[config.mk]
export PLATFORM = asap7
export DESIGN_NAME = coffee_dispenser
export DESIGN_NICKNAME = d
export VERILOG_FILES = /design/src/rtl/coffee_dispenser.sv
export SDC_FILE = /design/constraint.sdc
export NUM_CORES = 1
export LEC_CHECK = 0
export ABC_AREA = 1
export BUFFER_PORTS_ARGS = -buffer_cell BUFx2_ASAP7_75t_R
export CAP_MARGIN = 20
export CORE_UTILIZATION = 60
export CORNER = TC
export DETAILED_ROUTE_END_ITERATION = 7
export PLACE_DENSITY = 0.81
export SLEW_MARGIN = 10
export SYNTH_ARGS = -nofsm -noshare
export SYNTH_HDL_FRONTEND = slang
export SYNTH_SLANG_ARGS = --single-unit
[constraint.sdc]
# times in ps, capacitances in fF
create_clock -name clk -period 820 [get_ports clk]
set_input_delay 164 -clock clk [delete_from_list [all_inputs] [get_ports clk]]
set_output_delay 164 -clock clk [all_outputs]
set_load 2 [all_outputs]
[src/rtl/coffee_dispenser.sv]
// Coffee dispenser: brew sequencer (cup drop, then water + flavour valves
// for a recipe-dependent time) plus an independent change-token payout
// engine talking to a coin hopper over a req/ack handshake.
module coffee_dispenser #(
  parameter int TIMER_W    = 16,
  parameter int CUP_CYCLES = 4,
  parameter int BREW_PC    = 8,
  parameter int BREW_HC    = 12,
  parameter int BREW_CC    = 16,
  parameter int EJECT_GAP  = 2
) (
  input  logic       clk,
  input  logic       reset,
  input  logic       dispense,
  input  logic [2:0] coffee_select,
  input  logic [7:0] change_tokens,
  input  logic       coin_eject_ack,
  output logic       dispense_done,
  output logic       cup_drop,
  output logic       valve_water,
  output logic [1:0] flavor_sel,
  output logic       busy,
  output logic       coin_eject,
  output logic [7:0] pending_change
);

  typedef enum logic [2:0] {IDLE, CUP, BREW, DONE, RELEASE} brew_t;
  typedef enum logic [1:0] {EJ_IDLE, EJ_REQ, EJ_GAP} ej_t;

  brew_t              state, state_nx;
  logic [TIMER_W-1:0] timer, timer_nx;
  logic [1:0]         sel_q, sel_nx;

  ej_t                ej, ej_nx;
  logic [TIMER_W-1:0] gap, gap_nx;
  logic               dec;
  logic [9:0]         pend_sum;
  logic [7:0]         pend_nx;

  // Brew length in cycles for a latched recipe.
  function automatic logic [TIMER_W-1:0] brew_len(input logic [1:0] s);
    case (s)
      2'd1:    return TIMER_W'(BREW_PC);
      2'd2:    return TIMER_W'(BREW_HC);
      default: return TIMER_W'(BREW_CC);
    endcase
  endfunction

  // Brew FSM next state; the timer counts down to 0 inside CUP and BREW.
  always_comb begin
    state_nx = state;
    timer_nx = timer;
    sel_nx   = sel_q;
    case (state)
      IDLE: begin
        if (dispense && (coffee_select inside {3'd1, 3'd2, 3'd3})) begin
          sel_nx   = coffee_select[1:0];
          timer_nx = TIMER_W'(CUP_CYCLES - 1);
          state_nx = CUP;
        end
      end
      CUP: begin
        if (timer == '0) begin
          timer_nx = brew_len(sel_q) - TIMER_W'(1);
          state_nx = BREW;
        end else begin
          timer_nx = timer - TIMER_W'(1);
        end
      end
      BREW: begin
        if (timer == '0) state_nx = DONE;
        else             timer_nx = timer - TIMER_W'(1);
      end
      DONE:    state_nx = RELEASE;
      RELEASE: if (!dispense) state_nx = IDLE;
      default: state_nx = IDLE;
    endcase
  end

  // Brew state register; outputs are registered decodes of the next state.
  always_ff @(posedge clk) begin
    if (reset) begin
      state         <= IDLE;
      timer         <= '0;
      sel_q         <= '0;
      cup_drop      <= 1'b0;
      valve_water   <= 1'b0;
      flavor_sel    <= 2'd0;
      dispense_done <= 1'b0;
      busy          <= 1'b0;
    end else begin
      state         <= state_nx;
      timer         <= timer_nx;
      sel_q         <= sel_nx;
      cup_drop      <= (state_nx == CUP);
      valve_water   <= (state_nx == BREW);
      flavor_sel    <= (state_nx == BREW) ? sel_nx : 2'd0;
      dispense_done <= (state_nx == DONE);
      busy          <= (state_nx != IDLE);
    end
  end

  // Payout FSM next state. When the gap expires with tokens still owed,
  // EJ_IDLE is passed through in the same cycle so the low time between
  // requests is exactly EJECT_GAP cycles.
  always_comb begin
    ej_nx  = ej;
    gap_nx = gap;
    dec    = 1'b0;
    case (ej)
      EJ_IDLE: if (pending_change != 8'd0) ej_nx = EJ_REQ;
      EJ_REQ: begin
        if (coin_eject_ack) begin
          dec    = 1'b1;
          gap_nx = TIMER_W'(EJECT_GAP - 1);
          ej_nx  = EJ_GAP;
        end
      end
      EJ_GAP: begin
        if (gap == '0) ej_nx = (pending_change != 8'd0) ? EJ_REQ : EJ_IDLE;
        else           gap_nx = gap - TIMER_W'(1);
      end
      default: ej_nx = EJ_IDLE;
    endcase
  end

  // Saturating accumulate of incoming change minus one per acked eject.
  always_comb begin
    pend_sum = {2'b00, pending_change} + {2'b00, change_tokens} - {9'd0, dec};
    pend_nx  = (pend_sum > 10'd255) ? 8'd255 : pend_sum[7:0];
  end

  // Payout state register and registered hopper request.
  always_ff @(posedge clk) begin
    if (reset) begin
      ej             <= EJ_IDLE;
      gap            <= '0;
      pending_change <= 8'd0;
      coin_eject     <= 1'b0;
    end else begin
      ej             <= ej_nx;
      gap            <= gap_nx;
      pending_change <= pend_nx;
      coin_eject     <= (ej_nx == EJ_REQ);
    end
  end

endmodule

==> out/qor.yml, run 1 <==
outcome: "finished, final reports clean"
crit_required_ps: 860
yosysWarnings: 1
p_seq_share_pct: 26.8
p_sw_share_pct: 45.46
crit_chain: "BUFx2, AND3x1, XOR2x2, INVx1, NAND2x1, FAx1, INVx1, MAJx2, OAI21x1, NAND3x1, NAND2x1, XNOR2x2, AOI21x1"
finalInstanceArea_um2: 54.65
maxCapViolCount: 0
fp-row-count: 33
path_max_fanout: 8
timing.setup.tns_ps: 0
wl_m2_um: 285
worst_slew_pin_slew_ps: 159.9
cts_setup_buffers: 0
drc: 0
p_total_uw: 546.0
insertion_delay_ps: 59
cts.htree.levels: 2
final_max_slew_viol_count: 0
ios: 30
vias_per_cell: 6.152
arrival_ps: 488
grt-ovfl-total: 0
syn_inst: 405
synth_top_flop_cell: "DFFHQNx1"
synth_area_per_cell_um2: 0.1246
irDropWorstVdd_v: 0.001985
start_kind: "input port"
ant_nets: 0
internal_power_uw: 297.8
whs_ps: 63.46
clk_pin_slew_ps: 50
wl_per_cell_um: 1.377
synth_fp_nets: 422
dp_hpwl_um: 558.1
relSlewSlack_pct: 50.04
critPathKind: "input port to flop"
dr_total_vias: 3070
drtPass1Iterations: 3
period_needed_ps: 448.6
fp.dieH_um: 11.17
wl_m4_um: 37
power_density_mw_per_mm2: 9991
grtUsageTotal_pct: 7.292
end_kind: "flop"
start_util_pct: 62.06
numClockSinks: 53
grt_pass1_wl_um: 1226
final.period_utilization_pct: 54.71
core_um2: 81.31
seq_area_frac_synth_pct: 30.63
netlist_area_um2: 50.46
cts_root_buf: "BUFx2"
setup_viol: 0
cts_buffers: 5
finalHoldViolCount: 0
cts.path.max_buffers: 2
synthToLayoutAreaGrowth_pct: 8.293
rsz0062_at_grt: "false"
yosys_register_bits: 53
die_area_um2: 124.8
cpLargestDelayFamily: "XOR/XNOR gates"
drive_gt1_share_pct: 31.64
cts_tree: "done"
n_antenna_cell: 0
cts_hold_buf: 0
cp_num_buf_inv: 3
clock_power_share_pct: 8.4
die_w_um: 11.17
gp_congestion: 0.5127
hold_class: "flop to flop"
nNetsFinal: 449
slowest_stage: "XNOR2x2"
grt_pass1_vias: 3040
grt_max_degree: 24
fin_skew_ps: 6.623
finalWirelength_um: 687
drtIter0Drc: 38
combPwrFrac_pct: 64.7
critical-path-max-stage-delay_ps: 51
max_freq_mhz: 2229
nFillCells: 450
post_dp_cell_area_um2: 53.65
cts-resized-gates: 0
power_switching_uw: 248.2
p_leak_nw: 43.86
async_reset_ff_share_pct: 0
ys_types: 38
io_buffers: 29
routed-wl-m3_um: 346
[power by group through the flow]
stage          Combinational (mW)  Sequential [mW]  Clock, mW
6_report                    0.353            0.147     0.0460
3_5_place_dp                0.354            0.151          0
3_3_place_gp                0.350            0.151          0
2_1_floorplan               0.326            0.147          0
4_1_cts                     0.355            0.147     0.0462
5_1_grt                     0.372            0.149     0.0482
[cell usage in the layout, fill, tap and decap left out]
| master | Yosys | routed |
|---|---|---|
| BUFx4f | 1 | 1 |
| AND4x1 | 4 | 4 |
| XOR2x2 | 16 | 16 |
| MAJx2 | 2 | 2 |
| OR3x1 | 4 | 4 |
| OR2x4 | 1 | 1 |
| OAI21x1 | 25 | 25 |
| NAND3x2 | 1 | 1 |
| OR4x1 | 1 | 1 |
| AOI21x1 | 35 | 35 |
| OA21x2 | 14 | 14 |
| BUFx24 | 0 | 1 |
| AND3x1 | 11 | 11 |
| AND5x1 | 1 | 1 |
| AO21x1 | 21 | 21 |
| DFFHQNx1 | 53 | 53 |
| AND2x2 | 19 | 19 |
| FAx1 | 2 | 2 |
| AOI211x1 | 1 | 1 |
| NAND2x1 | 34 | 34 |
| NOR2x2 | 12 | 12 |
| AND2x4 | 6 | 6 |
| INVx3 | 1 | 2 |
| NAND3x1 | 7 | 7 |
| INVx2 | 10 | 10 |
| BUFx10 | 0 | 1 |
| OR2x2 | 6 | 6 |
| NOR3x2 | 2 | 2 |
| XNOR2x1 | 1 | 1 |
| BUFx2 | 4 | 34 |
| XNOR2x2 | 6 | 6 |
| NOR2x1 | 42 | 42 |
| NAND2x2 | 1 | 1 |
| INVx1 | 52 | 52 |
| NOR3x1 | 2 | 2 |
| OA211x2 | 1 | 1 |
| AND4x2 | 1 | 1 |
[layer usage]
| layer | global-route usage [%] | up-vias | part of all wire (%) |
|---|---|---|---|
| M7 | 0 | - | 0 |
| M6 | 0 | 0 | 0 |
| M5 | 2.023 | 0 | 2.5 |
| M4 | 1.916 | 19 | 5.4 |
| M3 | 14.98 | 82 | 50 |
| M2 | 16.49 | 1639 | 41 |
| M1 | - | 1330 | - |
[logic make-up after synthesis]
group,count (synthesis),synth area share (%)
and+or+nand+nor,155,31.90
AOI/OAI and AO/OA,97,20.92
buffers and inverters,73,7.888
DFF,53,30.63
xor gates and xnor gates,23,7.339
adders and majority gates,4,1.329
[path summary, 6_finish.rpt]
| kind | from | endpoint | slack (ps) | cells after the start |
|---|---|---|---|---|
| hold reg to reg | timer[14] | timer[14] | 63 | 2 |
| hold / removal | timer[14] | timer[14] | 63 | 2 |
| setup reg to reg | coin_eject | pending_change[1] | 404 | 13 |
| setup / recovery | coin_eject_ack | pending_change[1] | 371 | 13 |
[worst reg2reg max path: cells and delay by family (launching register included)]
family | cells | stage delay, ps
XOR/XNOR | 2 | 90
adder cells (fa/ha/maj) | 2 | 58
AND/OR/NAND/NOR | 4 | 94
AO/OA/AOI/OAI | 2 | 39
buffers and inverters | 3 | 62
flip-flops | 1 | 62
[cell usage after synthesis, types with 6 or more instances]
cell      instances  area share, %
NOR2x2           12            3.5
INVx1            52            4.5
OAI21x1          25            5.8
NOR2x1           42            7.3
NAND2x1          34            5.9
AOI21x1          35            8.1
XOR2x2           16            5.1
AND2x2           19            3.3
OA21x2           14            2.8
XNOR2x2           6            1.9
DFFHQNx1         53             31
AND3x1           11            1.9
INVx2            10            1.2
OR2x2             6            1.0
AO21x1           21            3.6
AND2x4            6            1.7
NAND3x1           7            2.2
[per-stage QoR]
step           setup WS [ps]  utilization, %  instances
2_1_floorplan          346.4               -        405
3_3_place_gp           318.9           65.73        490
3_5_place_dp           314.5           65.99        491
4_1_cts                371.4           67.20        499
5_1_grt                363.2           67.20        499
6_report               371.4           67.20        499
[state kept, by name (all words and copies together) (netlist names)]
| signal | flops |
|---|---|
| cup_drop | 1 |
| coin_eject | 1 |
| timer | 16 |
| flavor_sel | 2 |
| gap | 16 |
| pending_change | 8 |
| valve_water | 1 |
| ej | 1 |
| sel_q | 2 |
| state | 3 |
| dispense_done | 1 |
| busy | 1 |
[cell type report]
cell class	count	area [um^2]	share of cell area, %
Inverter	63	2.931	5.363
Clock inverter	1	0.07290	0.1334
Timing Repair Buffer	30	2.318	4.242
Tap cell	66	1.925	3.522
Clock buffer	7	0.9185	1.681
Sequential cell	53	15.45	28.28
Multi-Input combinational cell	279	31.03	56.78
No activity file was read; power rests on OpenSTA's default activity.
==> run 2: changes to the inputs <==
Clock period 820 ps to 440 ps, I/O delays scaled along.
==> run 2 against run 1 <==
  * Highest routed layer unchanged
  * Largest power group unchanged
  * Clock power is 37% higher
  * Count of clock-buffer cells in the layout fell by 1
  * Cell count is 0.60% higher
  * Flip-flop and latch count stayed put
  * Global-route usage rose by 0.16 points
==> out/qor.yml, run 2 (synthesized netlist as in run 1, its figures left out) <==
gp_congestion: 0.5142
grtUsageTotal_pct: 7.456
wl_per_cell_um: 1.380
start_kind: "flop"
dpl_worst_slack_ps: 35.23
cts-resized-gates: 0
period_needed_ps: 389.6
reg2reg_from: "coin_eject"
wl_m4_um: 38
irDropWorstVdd_v: 0.004103
cts_setup_buffers: 0
grt_pass1_vias: 3066
cts_buffers: 5
fin_skew_ps: 6.372
arrival_ps: 436
min_to: "coin_eject"
finalWirelength_um: 693
crit_required_ps: 486
crit_top_cell: "INVx1"
timing.setup.tns_ps: 0
setup_viol: 0
core_um2: 81.31
numClockSinks: 53
relSlewSlack_pct: 54.26
p_seq_share_pct: 27.4
clk_pin_slew_ps: 46
drtIter0Drc: 64
crit_chain: "INVx1, AND3x1, XOR2x2, INVx1, NAND2x1, FAx1, INVx1, MAJx2, OAI21x1, NAND3x1, NAND2x1, XNOR2x2, AOI21x1"
worst_slew_pin_slew_ps: 146.4
nFillCells: 443
drive_gt1_share_pct: 32.11
insertion_delay_ps: 59
finalHoldViolCount: 0
hold_depth: 3
clock_power_share_pct: 6.3
ff2ff_setup_slack_ps: 50
final_common_cell: "DFFHQNx1"
io_buffers: 29
max_freq_mhz: 2567
path_max_fanout: 8
power_switching_uw: 465.4
drc: 0
combPwrFrac_pct: 66.3
cts_tree: "done"
maxCapViolCount: 0
p_leak_nw: 43.33
critical-path-max-stage-delay_ps: 62
fp-row-count: 33
cts_root_buf: "BUFx2"
fin_ws_ps: 50.40
hp-start: "coin_eject_ack"
cts.htree.levels: 2
cts_hold_buf: 0
internal_power_uw: 533.3
dr_total_vias: 3056
final_cells: 502
wl_m2_um: 287
final.period_utilization_pct: 88.55
grt_max_degree: 24
routed-wl-m3_um: 350
place_inst: 494
largest_registers: "gap x16, timer x16, pending_change x8"
die_w_um: 11.17
ant_nets: 0
start_util_pct: 62.06
p_sw_share_pct: 46.60
hold_class: "input port to flop"
n_antenna_cell: 0
critPathKind: "flop to flop"
cts.path.max_buffers: 2
slowest_stage: "DFFHQNx1"
rsz0062_at_grt: "false"
nNetsFinal: 452
dp_hpwl_um: 565.6
power_density_mw_per_mm2: 18350
ios: 30
die_area_um2: 124.8
end_kind: "flop"
final_max_slew_viol_count: 0
vias_per_cell: 6.088
grt-ovfl-total: 0
postLayoutCoreUtil_pct: 66.92
drtPass1Iterations: 3
fp.dieH_um: 11.17
outcome: "finished, final reports clean"
r2r-end: "pending_change[0]"
grt_pass1_wl_um: 1260
r2r_cells: 13
synthToLayoutAreaGrowth_pct: 7.831
layout_common_cells: "DFFHQNx1 (53), INVx1 (52), NOR2x1 (42)"
==> run 2: cell count changes in the layout (fill, tap and decap cells not counted) <==
cell	before	now
BUFx4f	1	0
BUFx10	1	0
BUFx2	34	35
INVx5	0	1
BUFx3	0	4
BUFx24	1	0
==> run 2: power by group through the flow <==
stage / logic [mW] / clock network, mW / registers (mW)
CTS: 0.666 / 0.0641 / 0.274
detailed placement: 0.664 / 0 / 0.282
global route: 0.698 / 0.0674 / 0.278
finish: 0.662 / 0.0629 / 0.273
global placement: 0.655 / 0 / 0.281
floorplan: 0.607 / 0 / 0.275
==> run 2: worst max path at each step <==
stage / start / endpoint / slack [ps] / cells past startpoint
floorplan: coin_eject_ack / pending_change[0] / 42 / 13
global placement: coin_eject_ack / pending_change[0] / 37 / 13
detailed placement: coin_eject_ack / pending_change[5] / 35 / 13
CTS: coin_eject / pending_change[5] / 51 / 13
global route: coin_eject / pending_change[1] / 33 / 13
finish: coin_eject / pending_change[0] / 50 / 13
==> run 2: layout make-up <==
type | instances | area [um^2] | share of cell area (%)
well taps | 66 | 1.925 | 3.537
flip-flops and latches | 53 | 15.45 | 28.40
inverters | 63 | 2.931 | 5.386
multi-input cells | 279 | 31.03 | 57.02
clock inverters | 2 | 0.1750 | 0.3215
clock buffers | 6 | 0.4374 | 0.8039
repair buffers | 33 | 2.464 | 4.528
==> run 2: metrics by stage <==
step	instance area, um^2	total power [mW]	hold slack [ps]
finish	54.41	0.9987	51.21
global route	54.41	1.043	49.30
CTS	54.41	1.004	50.47
detailed placement	53.80	0.9458	66.69
global placement	53.80	0.9362	64.73
floorplan	50.46	0.8819	63.06
==> run 2: metal layers <==
metal | track usage [%] | share of wire (%)
M5 | 1.955 | 2.6
M4 | 1.851 | 5.5
M2 | 16.74 | 41
M6 | 0 | 0
M7 | 0 | 0
M3 | 15.58 | 51
==> run 2: critical path: cells and delay by family (launching register included) <==
kind	cells	cell delay, ps
compound gates	2	37
xor+xnor	2	83
fa+ha+maj	2	56
buf+inv	3	62
flops	1	62
simple gates	4	75
